==> config.mk <==
export PLATFORM = ihp-sg13g2
export DESIGN_NAME = super_pixel_readout_decoder
export DESIGN_NICKNAME = d
export VERILOG_FILES = /design/src/rtl/super_pixel_pkg.sv /design/src/rtl/super_pixel_readout_decoder_lfsr_search.sv /design/src/rtl/super_pixel_readout_decoder.sv
export SDC_FILE = /design/constraint.sdc
export NUM_CORES = 1
export LEC_CHECK = 0
export BUFFER_PORTS_ARGS = -buffer_cell sg13g2_buf_2
export CORE_AREA = 18 18 158 161
export DETAILED_ROUTE_END_ITERATION = 16
export DIE_AREA = 0 0 176 179
export GPL_TIMING_DRIVEN = 1
export PLACE_DENSITY = 0.58
export SLEW_MARGIN = 20
export SYNTH_ARGS = -nofsm -noshare
export SYNTH_HDL_FRONTEND = slang
export SYNTH_SLANG_ARGS = --single-unit
==> constraint.sdc <==
create_clock -name clk_40MHz -period 1.2 [get_ports clk_40MHz]
set_input_delay 0.06 -clock clk_40MHz [delete_from_list [all_inputs] [get_ports clk_40MHz]]
set_output_delay 0.06 -clock clk_40MHz [all_outputs]
set_load 0.02 [all_outputs]
==> src/rtl/super_pixel_pkg.sv <==
// Shared field layout, LFSR constants and Gray decode for the super-pixel column-end decoder.
package super_pixel_pkg;
    localparam int TS_W     = 9;
    localparam int FTOA_W   = 5;
    localparam int TOT_W    = 8;
    localparam int ADDR_W   = 4;
    localparam int DATA_W   = 26;
    localparam int TOA_W    = 13;

    localparam int TS_LSB   = 17;
    localparam int FTOA_LSB = 12;
    localparam int TOT_LSB  = 4;
    localparam int ADDR_LSB = 0;

    localparam logic [FTOA_W-1:0] LFSR5_SEED = 5'b11111;
    localparam logic [FTOA_W-1:0] LFSR5_TAPS = 5'b10100;
    localparam logic [TOT_W-1:0]  LFSR8_SEED = 8'hFF;
    localparam logic [TOT_W-1:0]  LFSR8_TAPS = 8'b1011_1000;
    localparam int LFSR5_MAX = 31;
    localparam int LFSR8_MAX = 255;

    function automatic logic [TS_W-1:0] gray2bin(input logic [TS_W-1:0] g);
        logic [TS_W-1:0] b;
        b = '0;
        b[TS_W-1] = g[TS_W-1];
        for (int i = TS_W - 2; i >= 0; i--) begin
            b[i] = b[i+1] ^ g[i];
        end
        return b;
    endfunction
endpackage

==> src/rtl/super_pixel_readout_decoder_lfsr_search.sv <==
// Serial LFSR-to-binary search: steps a local LFSR from SEED until it equals the target,
// reporting the step count, or flags an error after MAXCNT fruitless steps.
module lfsr_search #(
    parameter int           W      = 5,
    parameter logic [W-1:0] SEED   = '1,
    parameter logic [W-1:0] TAPS   = '1,
    parameter int           MAXCNT = 31
) (
    input  logic         clk,
    input  logic         rst_n,
    input  logic         i_start,
    input  logic [W-1:0] i_target,
    output logic         o_done,
    output logic         o_err,
    output logic [W-1:0] o_count
);
    localparam logic [W-1:0] LP_MAX = W'(MAXCNT);

    logic [W-1:0] r_lfsr;
    logic [W-1:0] r_count;
    logic         r_done;
    logic         r_err;
    logic         w_fb;

    assign w_fb = ^(r_lfsr & TAPS);

    // Idle with done set so nothing runs until the first start.
    always_ff @(posedge clk or negedge rst_n) begin
        if (!rst_n) begin
            r_lfsr  <= SEED;
            r_count <= '0;
            r_done  <= 1'b1;
            r_err   <= 1'b0;
        end else if (i_start) begin
            r_lfsr  <= SEED;
            r_count <= '0;
            r_done  <= 1'b0;
            r_err   <= 1'b0;
        end else if (!r_done) begin
            if (r_lfsr == i_target) begin
                r_done <= 1'b1;
            end else if (r_count == LP_MAX) begin
                r_done  <= 1'b1;
                r_err   <= 1'b1;
                r_count <= '0;
            end else begin
                r_lfsr  <= {r_lfsr[W-2:0], w_fb};
                r_count <= r_count + W'(1);
            end
        end
    end

    assign o_done  = r_done;
    assign o_err   = r_err;
    assign o_count = r_count;
endmodule

==> src/rtl/super_pixel_readout_decoder.sv <==
// Column-end receiver: takes one arbiter word per handshake, decodes Gray/LFSR fields
// and presents one decoded hit on a valid/ready port.
//   state  | meaning
//   IDLE   | ready toward chain, waiting for a word
//   SEARCH | both LFSR searches running
//   HOLD   | decoded hit presented, waiting for dec_ready
module super_pixel_readout_decoder
    import super_pixel_pkg::*;
(
    input  logic              clk_40MHz,
    input  logic              rst_n,
    input  logic              i_shake_hands_last,
    input  logic [DATA_W-1:0] i_arbiter_data,
    output logic              o_shake_hands_next,
    output logic              o_dec_valid,
    input  logic              i_dec_ready,
    output logic [TS_W-1:0]   o_dec_ts,
    output logic [FTOA_W-1:0] o_dec_ftoa,
    output logic [TOT_W-1:0]  o_dec_tot,
    output logic [TOA_W-1:0]  o_dec_toa_fine,
    output logic [ADDR_W-1:0] o_dec_addr,
    output logic              o_dec_err
);
    localparam logic [1:0] S_IDLE   = 2'd0;
    localparam logic [1:0] S_SEARCH = 2'd1;
    localparam logic [1:0] S_HOLD   = 2'd2;

    logic [1:0]        r_state;
    logic [1:0]        w_state_nxt;
    logic              r_shn;
    logic [DATA_W-1:0] r_word;
    logic              w_take;
    logic              w_valid;
    logic              w_ftoa_done, w_ftoa_err;
    logic              w_tot_done, w_tot_err;
    logic [FTOA_W-1:0] w_ftoa_cnt;
    logic [TOT_W-1:0]  w_tot_cnt;
    logic [TS_W-1:0]   w_ts_bin;
    logic [TOA_W-1:0]  w_toa;

    assign w_take = (r_state == S_IDLE) && r_shn && i_shake_hands_last;

    always_comb begin
        w_state_nxt = r_state;
        case (r_state)
            S_IDLE:   if (w_take) w_state_nxt = S_SEARCH;
            S_SEARCH: if (w_ftoa_done && w_tot_done) w_state_nxt = S_HOLD;
            S_HOLD:   if (i_dec_ready) w_state_nxt = S_IDLE;
            default:  w_state_nxt = S_IDLE;
        endcase
    end

    // Ready is registered from the next state, so dec_ready never reaches it combinationally.
    always_ff @(posedge clk_40MHz or negedge rst_n) begin
        if (!rst_n) begin
            r_state <= S_IDLE;
            r_shn   <= 1'b0;
            r_word  <= '0;
        end else begin
            r_state <= w_state_nxt;
            r_shn   <= (w_state_nxt == S_IDLE);
            if (w_take) r_word <= i_arbiter_data;
        end
    end

    lfsr_search #(
        .W(FTOA_W), .SEED(LFSR5_SEED), .TAPS(LFSR5_TAPS), .MAXCNT(LFSR5_MAX)
    ) u_ftoa_search (
        .clk(clk_40MHz), .rst_n(rst_n), .i_start(w_take),
        .i_target(r_word[FTOA_LSB +: FTOA_W]),
        .o_done(w_ftoa_done), .o_err(w_ftoa_err), .o_count(w_ftoa_cnt)
    );

    lfsr_search #(
        .W(TOT_W), .SEED(LFSR8_SEED), .TAPS(LFSR8_TAPS), .MAXCNT(LFSR8_MAX)
    ) u_tot_search (
        .clk(clk_40MHz), .rst_n(rst_n), .i_start(w_take),
        .i_target(r_word[TOT_LSB +: TOT_W]),
        .o_done(w_tot_done), .o_err(w_tot_err), .o_count(w_tot_cnt)
    );

    assign w_ts_bin = gray2bin(r_word[TS_LSB +: TS_W]);
    assign w_toa    = {w_ts_bin, 4'b0000} - 13'd16 - {8'b0, w_ftoa_cnt};
    assign w_valid  = (r_state == S_HOLD);

    // Outputs are zeroed outside HOLD so reset and idle both read as all-zero.
    assign o_shake_hands_next = r_shn;
    assign o_dec_valid        = w_valid;
    assign o_dec_ts           = w_valid ? w_ts_bin : '0;
    assign o_dec_ftoa         = w_valid ? w_ftoa_cnt : '0;
    assign o_dec_tot          = w_valid ? w_tot_cnt : '0;
    assign o_dec_toa_fine     = w_valid ? w_toa : '0;
    assign o_dec_addr         = w_valid ? r_word[ADDR_LSB +: ADDR_W] : '0;
    assign o_dec_err          = w_valid & (w_ftoa_err | w_tot_err);
endmodule

==> results.toml, run 1 <==
[run_status]
status = "complete, but fails checks"
violations = "fanout limit, setup timing"

[cts]
clkTransAtPathRegs_ns = 0.03
clockBufferDepth = 2
cts.root.buffer_cell = "buf_8"
clock_latency_ns = 0.29
h-tree-depth = 4
cts_inserted_buffers = 17
cts_tree = "built"
cts.sinks = 59

[timing]
drv_fanout = 1
post-route-worst-setup-slack_ns = -0.427
setup_violations = 16
fin_worst_skew_ns = 0.00772
finalCritPeriodShare = 1.36
finalHoldViolCount = 0
slew_violations = 0
setup_tns_ns = -4.52
fmax_mhz = 614
rsz0062_at_grt = "yes"
slew_headroom = 0.904
hold_slack_ns = 0.0127
fin_crit_ns = 1.63
worstMarginPinSlew_ns = 0.241

[critical_path]
cpMostUsedCell = "xor2_1"
slowest_stage = "dfrbpq_2"
required_ns = 1.14
timing.rr.end = "u_tot_search.r_lfsr[6]$_DFFE_PN1P_"
reg2reg_slack_ns = -0.01
timing.rr.start = "u_tot_search.r_lfsr[6]$_DFFE_PN1P_"
cp_slowest_stage_delay_ns = 0.19
cp-end-kind = "primary output"
start_kind = "register"
cp_cell_sequence = "xor2_1 -> xnor2_1 -> buf_2 -> xor2_1 -> nand2_2 -> buf_1 -> a21oi_2 -> mux2_2 -> buf_4"
worstPathArrival_ns = 1.57
worstPathMaxFanout = 5
worstSetupPathType = "reg -> out"
reg2regPathDepth = 7

[yosys]
synth_most_common_cell = "dfrbpq_1"
synth_area_per_cell_um2 = 18.0
synthMuxAreaShare = 0.126
synth_compound_area_frac = 0.0449
syn_area_um2 = 5780
netlist_instances = 321
synth_comb_area_leader = "simple AND/OR/NAND/NOR gates"
synth_common_cells = "dfrbpq_1 (59), nor2_1 (49), mux2_1 (39)"
synth-warning-count = 1
synth-seq-cells = 59
synthSimpleGateAreaFrac = 0.182
synth_top_area_share = 0.500
syn-num-nets = 351
synth-xor-area-share = 0.113
synth_cell_type_count = 30
yosysSeqAreaShare = 0.500
synth_top_area_cell = "dfrbpq_1"
synth.area.top_cells = "dfrbpq_1 (50%), mux2_1 (12%), xnor2_1 (7.3%), nor2_1 (6.2%), xor2_1 (4.0%)"
ys.flop_type = "dfrbpq_1"

[drt]
wl_per_cell_um = 22.1
vias = 2708
wirelength_um = 11900
ant_nets = 0
dr_wl_metal3_um = 4900
drc = 0
drtIter0Drc = 83
metal4WireLength_um = 89
first_pass_iters = 4
via_per_inst = 5.04
wl_metal2_um = 6890

[finish]
diodes = 0
fin_area_um2 = 8730
finalNetCount = 554
drive_gt1_frac = 0.291
fillers = 1165
synthToLayoutAreaGrowth_pct = 51.0

[power_and_ir_drop]
swShare = 0.285
p_int_w = 0.00886
p_per_area_nw_per_um2 = 1420
seq_power_share = 0.349
power_switching_w = 0.00353
p_comb_frac = 0.419
clkPwrFrac = 0.231
peakVddDrop_mv = 21.2
power_leakage_nw = 747

[floorplanning]
start_util = 0.296
die_x_um = 176
die_y_um = 179
core_um2 = 19500
ios = 72
rows = 37
tapCellCount = 0
dieArea_um2 = 31500

[global_route]
grt_pass1_wl_um = 18200
grt_use_metal4 = 0
top_usage_layer = "Metal2"
antenna_found_initial = 0
grt.total_usage = 0.0518
grt_max_degree = 17
grt_overflow = 0
grt.metal3_usage = 0.0800
first_global_vias = 2924
grt_util_metal2 = 0.134

[worst_hold_path]
hp-class = "in -> async"

[placed_design]
dp_hpwl_um = 8910
port_buffers = 71
place_congestion = 0.474
placed_area_um2 = 6980

[run]
drv_cap = 0
[power groups by stage]
| stage | clock network [W] | registers (W) | logic [W] |
|---|---|---|---|
| global route | 0.00301 | 0.00442 | 0.00565 |
| global placement | 0 | 0.00433 | 0.00418 |
| finish | 0.00287 | 0.00433 | 0.00520 |
| floorplan | 0 | 0.00434 | 0.00305 |
| CTS | 0.00292 | 0.00435 | 0.00467 |
| detailed placement | 0 | 0.00435 | 0.00425 |
[stage by stage]
step / total power (W) / setup slack [ns] / std cells / utilization
CTS: 0.0119 / -0.415 / 531 / 0.434
detailed placement: 0.00859 / -0.170 / 463 / 0.357
global route: 0.0131 / -0.537 / 537 / 0.447
finish: 0.0124 / -0.427 / 537 / 0.447
floorplan: 0.00739 / -0.121 / 321 / -
global placement: 0.00851 / -0.138 / 463 / 0.357
[final cells by class]
type	count	area (um^2)	area share
Timing Repair Buffer	200	2110	0.241
Sequential cell	59	2900	0.333
Clock inverter	5	27.2	0.00312
Clock buffer	27	822	0.0942
Inverter	11	65.3	0.00748
Multi-Input combinational cell	235	2800	0.321
[cells by family (layout without fill, tap and decap cells)]
| kind of cell | after synthesis | after routing |
|---|---|---|
| xor gates and xnor gates | 45 | 45 |
| DFF | 59 | 59 |
| AOI/OAI and AO/OA | 26 | 26 |
| and+or+nand+nor | 124 | 124 |
| buffers and inverters | 27 | 243 |
| muxes | 40 | 40 |
[routing by layer]
metal,share of wire,vias up
Metal1,-,1532
Metal2,0.58,1159
Metal3,0.41,17
Metal4,0.0075,0
Metal5,0,-
[cells in the final DEF, fill, tap and decap left out, types with 2 or more instances in the layout]
| master | count |
|---|---|
| nor3_2 | 4 |
| mux2_2 | 4 |
| nand4_1 | 3 |
| a21oi_1 | 4 |
| inv_1 | 15 |
| and2_1 | 14 |
| xor2_1 | 16 |
| mux2_1 | 36 |
| a21o_1 | 2 |
| nor2_1 | 41 |
| buf_1 | 83 |
| dlygate4sd3_1 | 27 |
| nand2_2 | 3 |
| nor2b_1 | 14 |
| nor2_2 | 8 |
| buf_16 | 16 |
| buf_8 | 16 |
| xnor2_1 | 29 |
| dfrbpq_1 | 51 |
| buf_4 | 2 |
| a221oi_1 | 2 |
| or3_1 | 2 |
| dfrbpq_2 | 8 |
| o21ai_1 | 11 |
| a21oi_2 | 5 |
| or2_1 | 3 |
| buf_2 | 83 |
| nand2_1 | 8 |
| nor3_1 | 6 |
| nand3_1 | 3 |
| nand2b_1 | 7 |
[state kept, by name, indices dropped and copies added, names as in the netlist]
signal / flops
u_tot_search.r_lfsr: 8
o_shake_hands_next: 1
u_tot_search.o_count: 8
u_tot_search.o_done: 1
u_ftoa_search.r_lfsr: 5
u_ftoa_search.o_err: 1
r_state: 2
u_tot_search.o_err: 1
u_ftoa_search.o_done: 1
u_ftoa_search.o_count: 5
r_word: 26
[worst max-delay path: cells and delay by family (launching register included)]
| family | cells | cell delay (ns) |
|---|---|---|
| muxes | 1 | 0.19 |
| buffers and inverters | 3 | 0.32 |
| DFF | 1 | 0.19 |
| and+or+nand+nor | 1 | 0.11 |
| xor gates and xnor gates | 3 | 0.38 |
| AOI/OAI and AO/OA | 1 | 0.08 |
[how the worst max path moves through the flow]
| stage | from | end | slack, ns | cells after the start |
|---|---|---|---|---|
| finish | r_word[24]$_DFFE_PN0P_ | o_dec_toa_fine[10] | -0.43 | 9 |
| global route | r_word[24]$_DFFE_PN0P_ | o_dec_toa_fine[10] | -0.54 | 9 |
| CTS | r_word[24]$_DFFE_PN0P_ | o_dec_toa_fine[12] | -0.42 | 9 |
| detailed placement | r_word[24]$_DFFE_PN0P_ | o_dec_toa_fine[12] | -0.17 | 8 |
| global placement | r_word[24]$_DFFE_PN0P_ | o_dec_toa_fine[12] | -0.14 | 8 |
| floorplan | r_word[24]$_DFFE_PN0P_ | o_dec_toa_fine[9] | -0.12 | 7 |
[what timing repair did]
item,4_1_cts,5_1_grt
endpoints found under the setup margin,32,54
gates resized for setup,22,38
pin swaps,19,22
hold buffers,27,0
endpoints found under the hold margin,28,0
setup buffers,9,9
No activity file was read; power rests on OpenSTA's default activity.
==> run 2: changes to the inputs <==
--- a/config.mk
+++ b/config.mk
@@ -11,6 +11,7 @@
 export DIE_AREA = 0 0 176 179
 export GPL_TIMING_DRIVEN = 1
 export PLACE_DENSITY = 0.58
+export REMOVE_ABC_BUFFERS = 1
 export SLEW_MARGIN = 20
 export SYNTH_ARGS = -nofsm -noshare
 export SYNTH_HDL_FRONTEND = slang
==> results.toml, run 2 (synthesized netlist as in run 1, its figures left out) <==
[timing]
slew_violations = 0
finalCritPeriodShare = 1.32
finalHoldViolCount = 0
worstMarginPinSlew_ns = 0.231
fin_crit_ns = 1.59
slew_headroom = 0.908
drv_fanout = 1
setup_tns_ns = -4.46
setup_violations = 15
rsz0062_at_grt = "yes"
post-route-worst-setup-slack_ns = -0.389
fin_worst_skew_ns = 0.0102
hold_slack_ns = 0.172
fmax_mhz = 629

[power_and_ir_drop]
clkPwrFrac = 0.226
p_int_w = 0.00867
seq_power_share = 0.358
peakVddDrop_mv = 21.0
swShare = 0.282
power_switching_w = 0.00341
p_comb_frac = 0.416
power_leakage_nw = 762
p_per_area_nw_per_um2 = 1420

[finish]
largest_reg_flops = 26
drive_gt1_frac = 0.296
layout_commonest_cell = "buf_2"
regMostFlops = "r_word"
fin_area_um2 = 8530
finalNetCount = 541
synthToLayoutAreaGrowth_pct = 47.6
diodes = 0
final_cell_mix = "buf_2 (87), buf_1 (56), dfrbpq_1 (52), nor2_1 (41), mux2_1 (39)"

[placed_design]
place_congestion = 0.481
place_worst_setup_slack_ns = -0.132
placed_area_um2 = 6900
port_buffers = 71
dp_hpwl_um = 9040

[global_route]
grt.total_usage = 0.0523
grt_pass1_wl_um = 18500
grt_overflow = 0
antenna_found_initial = 0
first_global_vias = 2959
grt_max_degree = 17

[drt]
via_per_inst = 5.23
drtIter0Drc = 133
vias = 2688
first_pass_iters = 4
ant_nets = 0
drc = 0
wl_per_cell_um = 22.9
wirelength_um = 11800

[cts]
cts.sinks = 59
h-tree-depth = 4
clkTransAtPathRegs_ns = 0.03
cts_inserted_buffers = 17
cts.root.buffer_cell = "buf_8"
clock_latency_ns = 0.29
cts_tree = "built"
clockBufferDepth = 2

[floorplanning]
start_util = 0.296
die_x_um = 176
tapCellCount = 0
die_y_um = 179
ios = 72
core_um2 = 19500
rows = 37
dieArea_um2 = 31500

[critical_path]
cpMostUsedCell = "buf_2"
required_ns = 1.14
cp_cell_sequence = "xnor2_1 -> xnor2_1 -> buf_2 -> xor2_1 -> nand2_2 -> buf_2 -> and4_2 -> nor3_2 -> buf_2"
worstPathArrival_ns = 1.53
cp_slowest_stage_delay_ns = 0.19
worstSetupPathType = "reg -> out"
start_kind = "register"
worstPathMaxFanout = 5
cp-end-kind = "primary output"
slowest_stage = "dfrbpq_1"

[run_status]
violations = "fanout limit, setup timing"
status = "complete, but fails checks"

[run]
drv_cap = 0

[worst_hold_path]
hp-class = "in -> reg"
## run 2: power by group through the flow
stage | Combinational [W] | Sequential [W] | Clock [W]
2_1_floorplan | 0.00294 | 0.00435 | 0
3_3_place_gp | 0.00421 | 0.00432 | 0
3_5_place_dp | 0.00426 | 0.00434 | 0
4_1_cts | 0.00476 | 0.00432 | 0.00277
5_1_grt | 0.00554 | 0.00441 | 0.00287
6_report | 0.00503 | 0.00432 | 0.00273
## run 2: final timing paths
path	start	endpoint	cells past startpoint	slack, ns
max	r_word[20]$_DFFE_PN0P_	o_dec_toa_fine[6]	9	-0.39
min	i_shake_hands_last	u_ftoa_search.o_count[1]$_DFFE_PN0P_	5	0.17
max reg2reg	u_tot_search.r_lfsr[0]$_DFFE_PN1P_	u_tot_search.r_lfsr[1]$_DFFE_PN1P_	7	0.03
min reg2reg	u_tot_search.o_err$_DFFE_PN0P_	u_tot_search.o_err$_DFFE_PN0P_	2	0.30
max in group asynchronous	rst_n	r_word[11]$_DFFE_PN0P_	4	0.47
min in group asynchronous	rst_n	u_ftoa_search.r_lfsr[1]$_DFFE_PN1P_	2	0.36
## run 2: layer usage
metal / vias up / wire length [um] / GRT usage
Metal1: 1488 / - / -
Metal2: 1172 / 6480 / 0.131
Metal3: 28 / 5190 / 0.0843
Metal5: - / 0 / 0
Metal4: 0 / 111 / 0
## run 2: repair_timing
item	in CTS	in global routing
hold endpoints to repair	29	0
setup endpoints to repair	21	45
setup buffers	8	10
pin swaps	21	33
resized for setup	25	35
hold buffers	28	0
## run 2: final cells by class
type / count / area [um^2]
flip-flops and latches: 59 / 2900
multi-input cells: 235 / 2790
inverters: 11 / 65.3
clock buffers: 17 / 749
clock inverters: 5 / 27.2
fillers: 1159 / 11000
repair buffers: 187 / 2000
## run 2: per-stage QoR
stage | total power [W] | util | instances
detailed placement | 0.00860 | 0.353 | 451
CTS | 0.0118 | 0.427 | 508
global placement | 0.00852 | 0.353 | 451
global route | 0.0128 | 0.437 | 514
floorplan | 0.00729 | - | 305
finish | 0.0121 | 0.437 | 514
## run 2: critical path, delay by kind of cell, from the launching register on
kind / cells / cell delay [ns]
XOR/XNOR: 3 / 0.39
buffers and inverters: 3 / 0.35
flip-flops: 1 / 0.19
AND/OR/NAND/NOR: 3 / 0.30
==> run 3: changes to the inputs <==
--- a/config.mk
+++ b/config.mk
@@ -16,3 +16,4 @@
 export SYNTH_ARGS = -nofsm -noshare
 export SYNTH_HDL_FRONTEND = slang
 export SYNTH_SLANG_ARGS = --single-unit
+export TNS_END_PERCENT = 10
==> results.toml, run 3 (synthesized netlist as in run 1, its figures left out) <==
[cts]
h-tree-depth = 4
cts.sinks = 59
clkTransAtPathRegs_ns = 0.03
cts.root.buffer_cell = "buf_8"
clock_latency_ns = 0.29
clockBufferDepth = 2
cts_tree = "built"
cts_inserted_buffers = 17

[power_and_ir_drop]
peakVddDrop_mv = 20.1
p_comb_frac = 0.400
swShare = 0.276
power_leakage_nw = 769
seq_power_share = 0.368
clkPwrFrac = 0.233
p_per_area_nw_per_um2 = 1420
power_switching_w = 0.00324
p_int_w = 0.00849

[finish]
layout.cells.non_filler = 507
final_cell_mix = "buf_2 (87), buf_1 (57), dfrbpq_1 (55), nor2_1 (49), mux2_1 (39)"
finalNetCount = 534
fin_area_um2 = 8280
synthToLayoutAreaGrowth_pct = 43.2
layout_commonest_cell = "buf_2"
regMostFlops = "r_word"
fillers = 1183
drive_gt1_frac = 0.249
diodes = 0
largest_reg_flops = 26

[placed_design]
dp_hpwl_um = 9040
dp.cells = 451
placed_area_um2 = 6900
place_congestion = 0.481
place_worst_setup_slack_ns = -0.132
port_buffers = 71

[drt]
first_pass_iters = 4
via_per_inst = 5.21
ant_nets = 0
wirelength_um = 11500
drc = 0
drtIter0Drc = 109
wl_per_cell_um = 22.6
vias = 2643

[worst_hold_path]
hp-class = "in -> reg"
min_to = "u_ftoa_search.o_count[1]$_DFFE_PN0P_"
hold_depth = 5
min_from = "i_shake_hands_last"

[timing]
slew_violations = 0
setup_tns_ns = -4.30
fmax_mhz = 634
slew_headroom = 0.908
drv_fanout = 1
finalHoldViolCount = 0
worstMarginPinSlew_ns = 0.231
post-route-worst-setup-slack_ns = -0.376
finalCritPeriodShare = 1.31
setup_violations = 14
rsz0062_at_grt = "yes"
fin_worst_skew_ns = 0.0116
fin_crit_ns = 1.58

[critical_path]
cp-end-kind = "primary output"
timing.rr.end = "u_tot_search.r_lfsr[1]$_DFFE_PN1P_"
start_kind = "register"
worstPathArrival_ns = 1.52
timing.rr.start = "u_tot_search.r_lfsr[0]$_DFFE_PN1P_"
reg2reg_slack_ns = 0.02
worstSetupPathType = "reg -> out"
reg2regPathDepth = 7
required_ns = 1.14
worstPathMaxFanout = 3

[floorplanning]
tapCellCount = 0
dieArea_um2 = 31500
ios = 72
die_x_um = 176
rows = 37
start_util = 0.296
die_y_um = 179
core_um2 = 19500

[run]
drv_cap = 0

[run_status]
status = "complete, but fails checks"
violations = "fanout limit, setup timing"

[global_route]
grt_pass1_wl_um = 18300
grt_max_degree = 17
antenna_found_initial = 0
first_global_vias = 2958
grt_overflow = 0
grt.total_usage = 0.0515
-- run 3: changes by cell type in the layout (fill, tap and decap cells not counted), moves of 2 or more --
cell	before	now
buf_8	14	6
nor3_2	4	2
dfrbpq_1	52	55
nor2_1	41	49
nor2_2	8	0
nor3_1	6	8
a21oi_2	4	2
dfrbpq_2	7	4
a21oi_1	5	7
-- run 3: per-layer routing --
| metal | global-route usage | vias up | routed length (um) |
|---|---|---|---|
| Metal1 | - | 1472 | - |
| Metal2 | 0.127 | 1155 | 6250 |
| Metal3 | 0.0843 | 16 | 5160 |
| Metal4 | 0 | 0 | 59 |
| Metal5 | 0 | - | 0 |
-- run 3: metrics by stage --
step           hold slack (ns)  total power [W]  utilization
2_1_floorplan            0.156          0.00729            -
3_3_place_gp             0.225          0.00852        0.353
3_5_place_dp             0.236          0.00860        0.353
4_1_cts                  0.174           0.0117        0.421
5_1_grt                  0.173           0.0125        0.424
6_report                 0.172           0.0117        0.424
-- run 3: how the worst max path moves through the flow --
stage / from / endpoint / cells past startpoint / slack [ns]
2_1_floorplan: o_shake_hands_next$_DFF_PN0_ / r_word[25]$_DFFE_PN0P_ / 3 / -1.73
3_3_place_gp: r_word[25]$_DFFE_PN0P_ / o_dec_toa_fine[6] / 8 / -0.09
3_5_place_dp: r_word[25]$_DFFE_PN0P_ / o_dec_toa_fine[6] / 8 / -0.13
4_1_cts: r_word[24]$_DFFE_PN0P_ / o_dec_toa_fine[10] / 9 / -0.37
5_1_grt: r_word[21]$_DFFE_PN0P_ / o_dec_toa_fine[11] / 9 / -0.49
6_report: r_word[20]$_DFFE_PN0P_ / o_dec_toa_fine[9] / 8 / -0.38
-- run 3: worst max-delay path, stage by stage (launching register included) --
cell and delay [ns]:
dfrbpq_1 0.19, xnor2_1 0.12, xnor2_1 0.12, buf_2 0.12
xnor2_1 0.10, a21o_1 0.16, a21o_1 0.15, mux2_1 0.17
buf_2 0.10
-- run 3: power by group through the flow --
stage,registers [W],clock network [W],logic [W]
final,0.00431,0.00273,0.00469
after floorplan,0.00435,0,0.00294
after global routing,0.00440,0.00287,0.00521
after global placement,0.00432,0,0.00421
after detailed placement,0.00434,0,0.00426
after CTS,0.00431,0.00277,0.00462
-- run 3: final cells by class --
type | instances | area [um^2] | area share
inverters | 11 | 61.7 | 0.00745
clock inverters | 5 | 27.2 | 0.00329
flip-flops and latches | 59 | 2900 | 0.350
multi-input cells | 235 | 2720 | 0.329
clock buffers | 17 | 749 | 0.0905
repair buffers | 180 | 1820 | 0.220
-- run 3: repair_timing --
item / in CTS / in global routing
gates resized for setup: 9 / 15
pin swaps: 13 / 10
endpoints found under the setup margin: 21 / 47
setup buffers: 5 / 1
cloned: 0 / 0
hold endpoints to repair: 29 / 0
hold buffers: 28 / 0
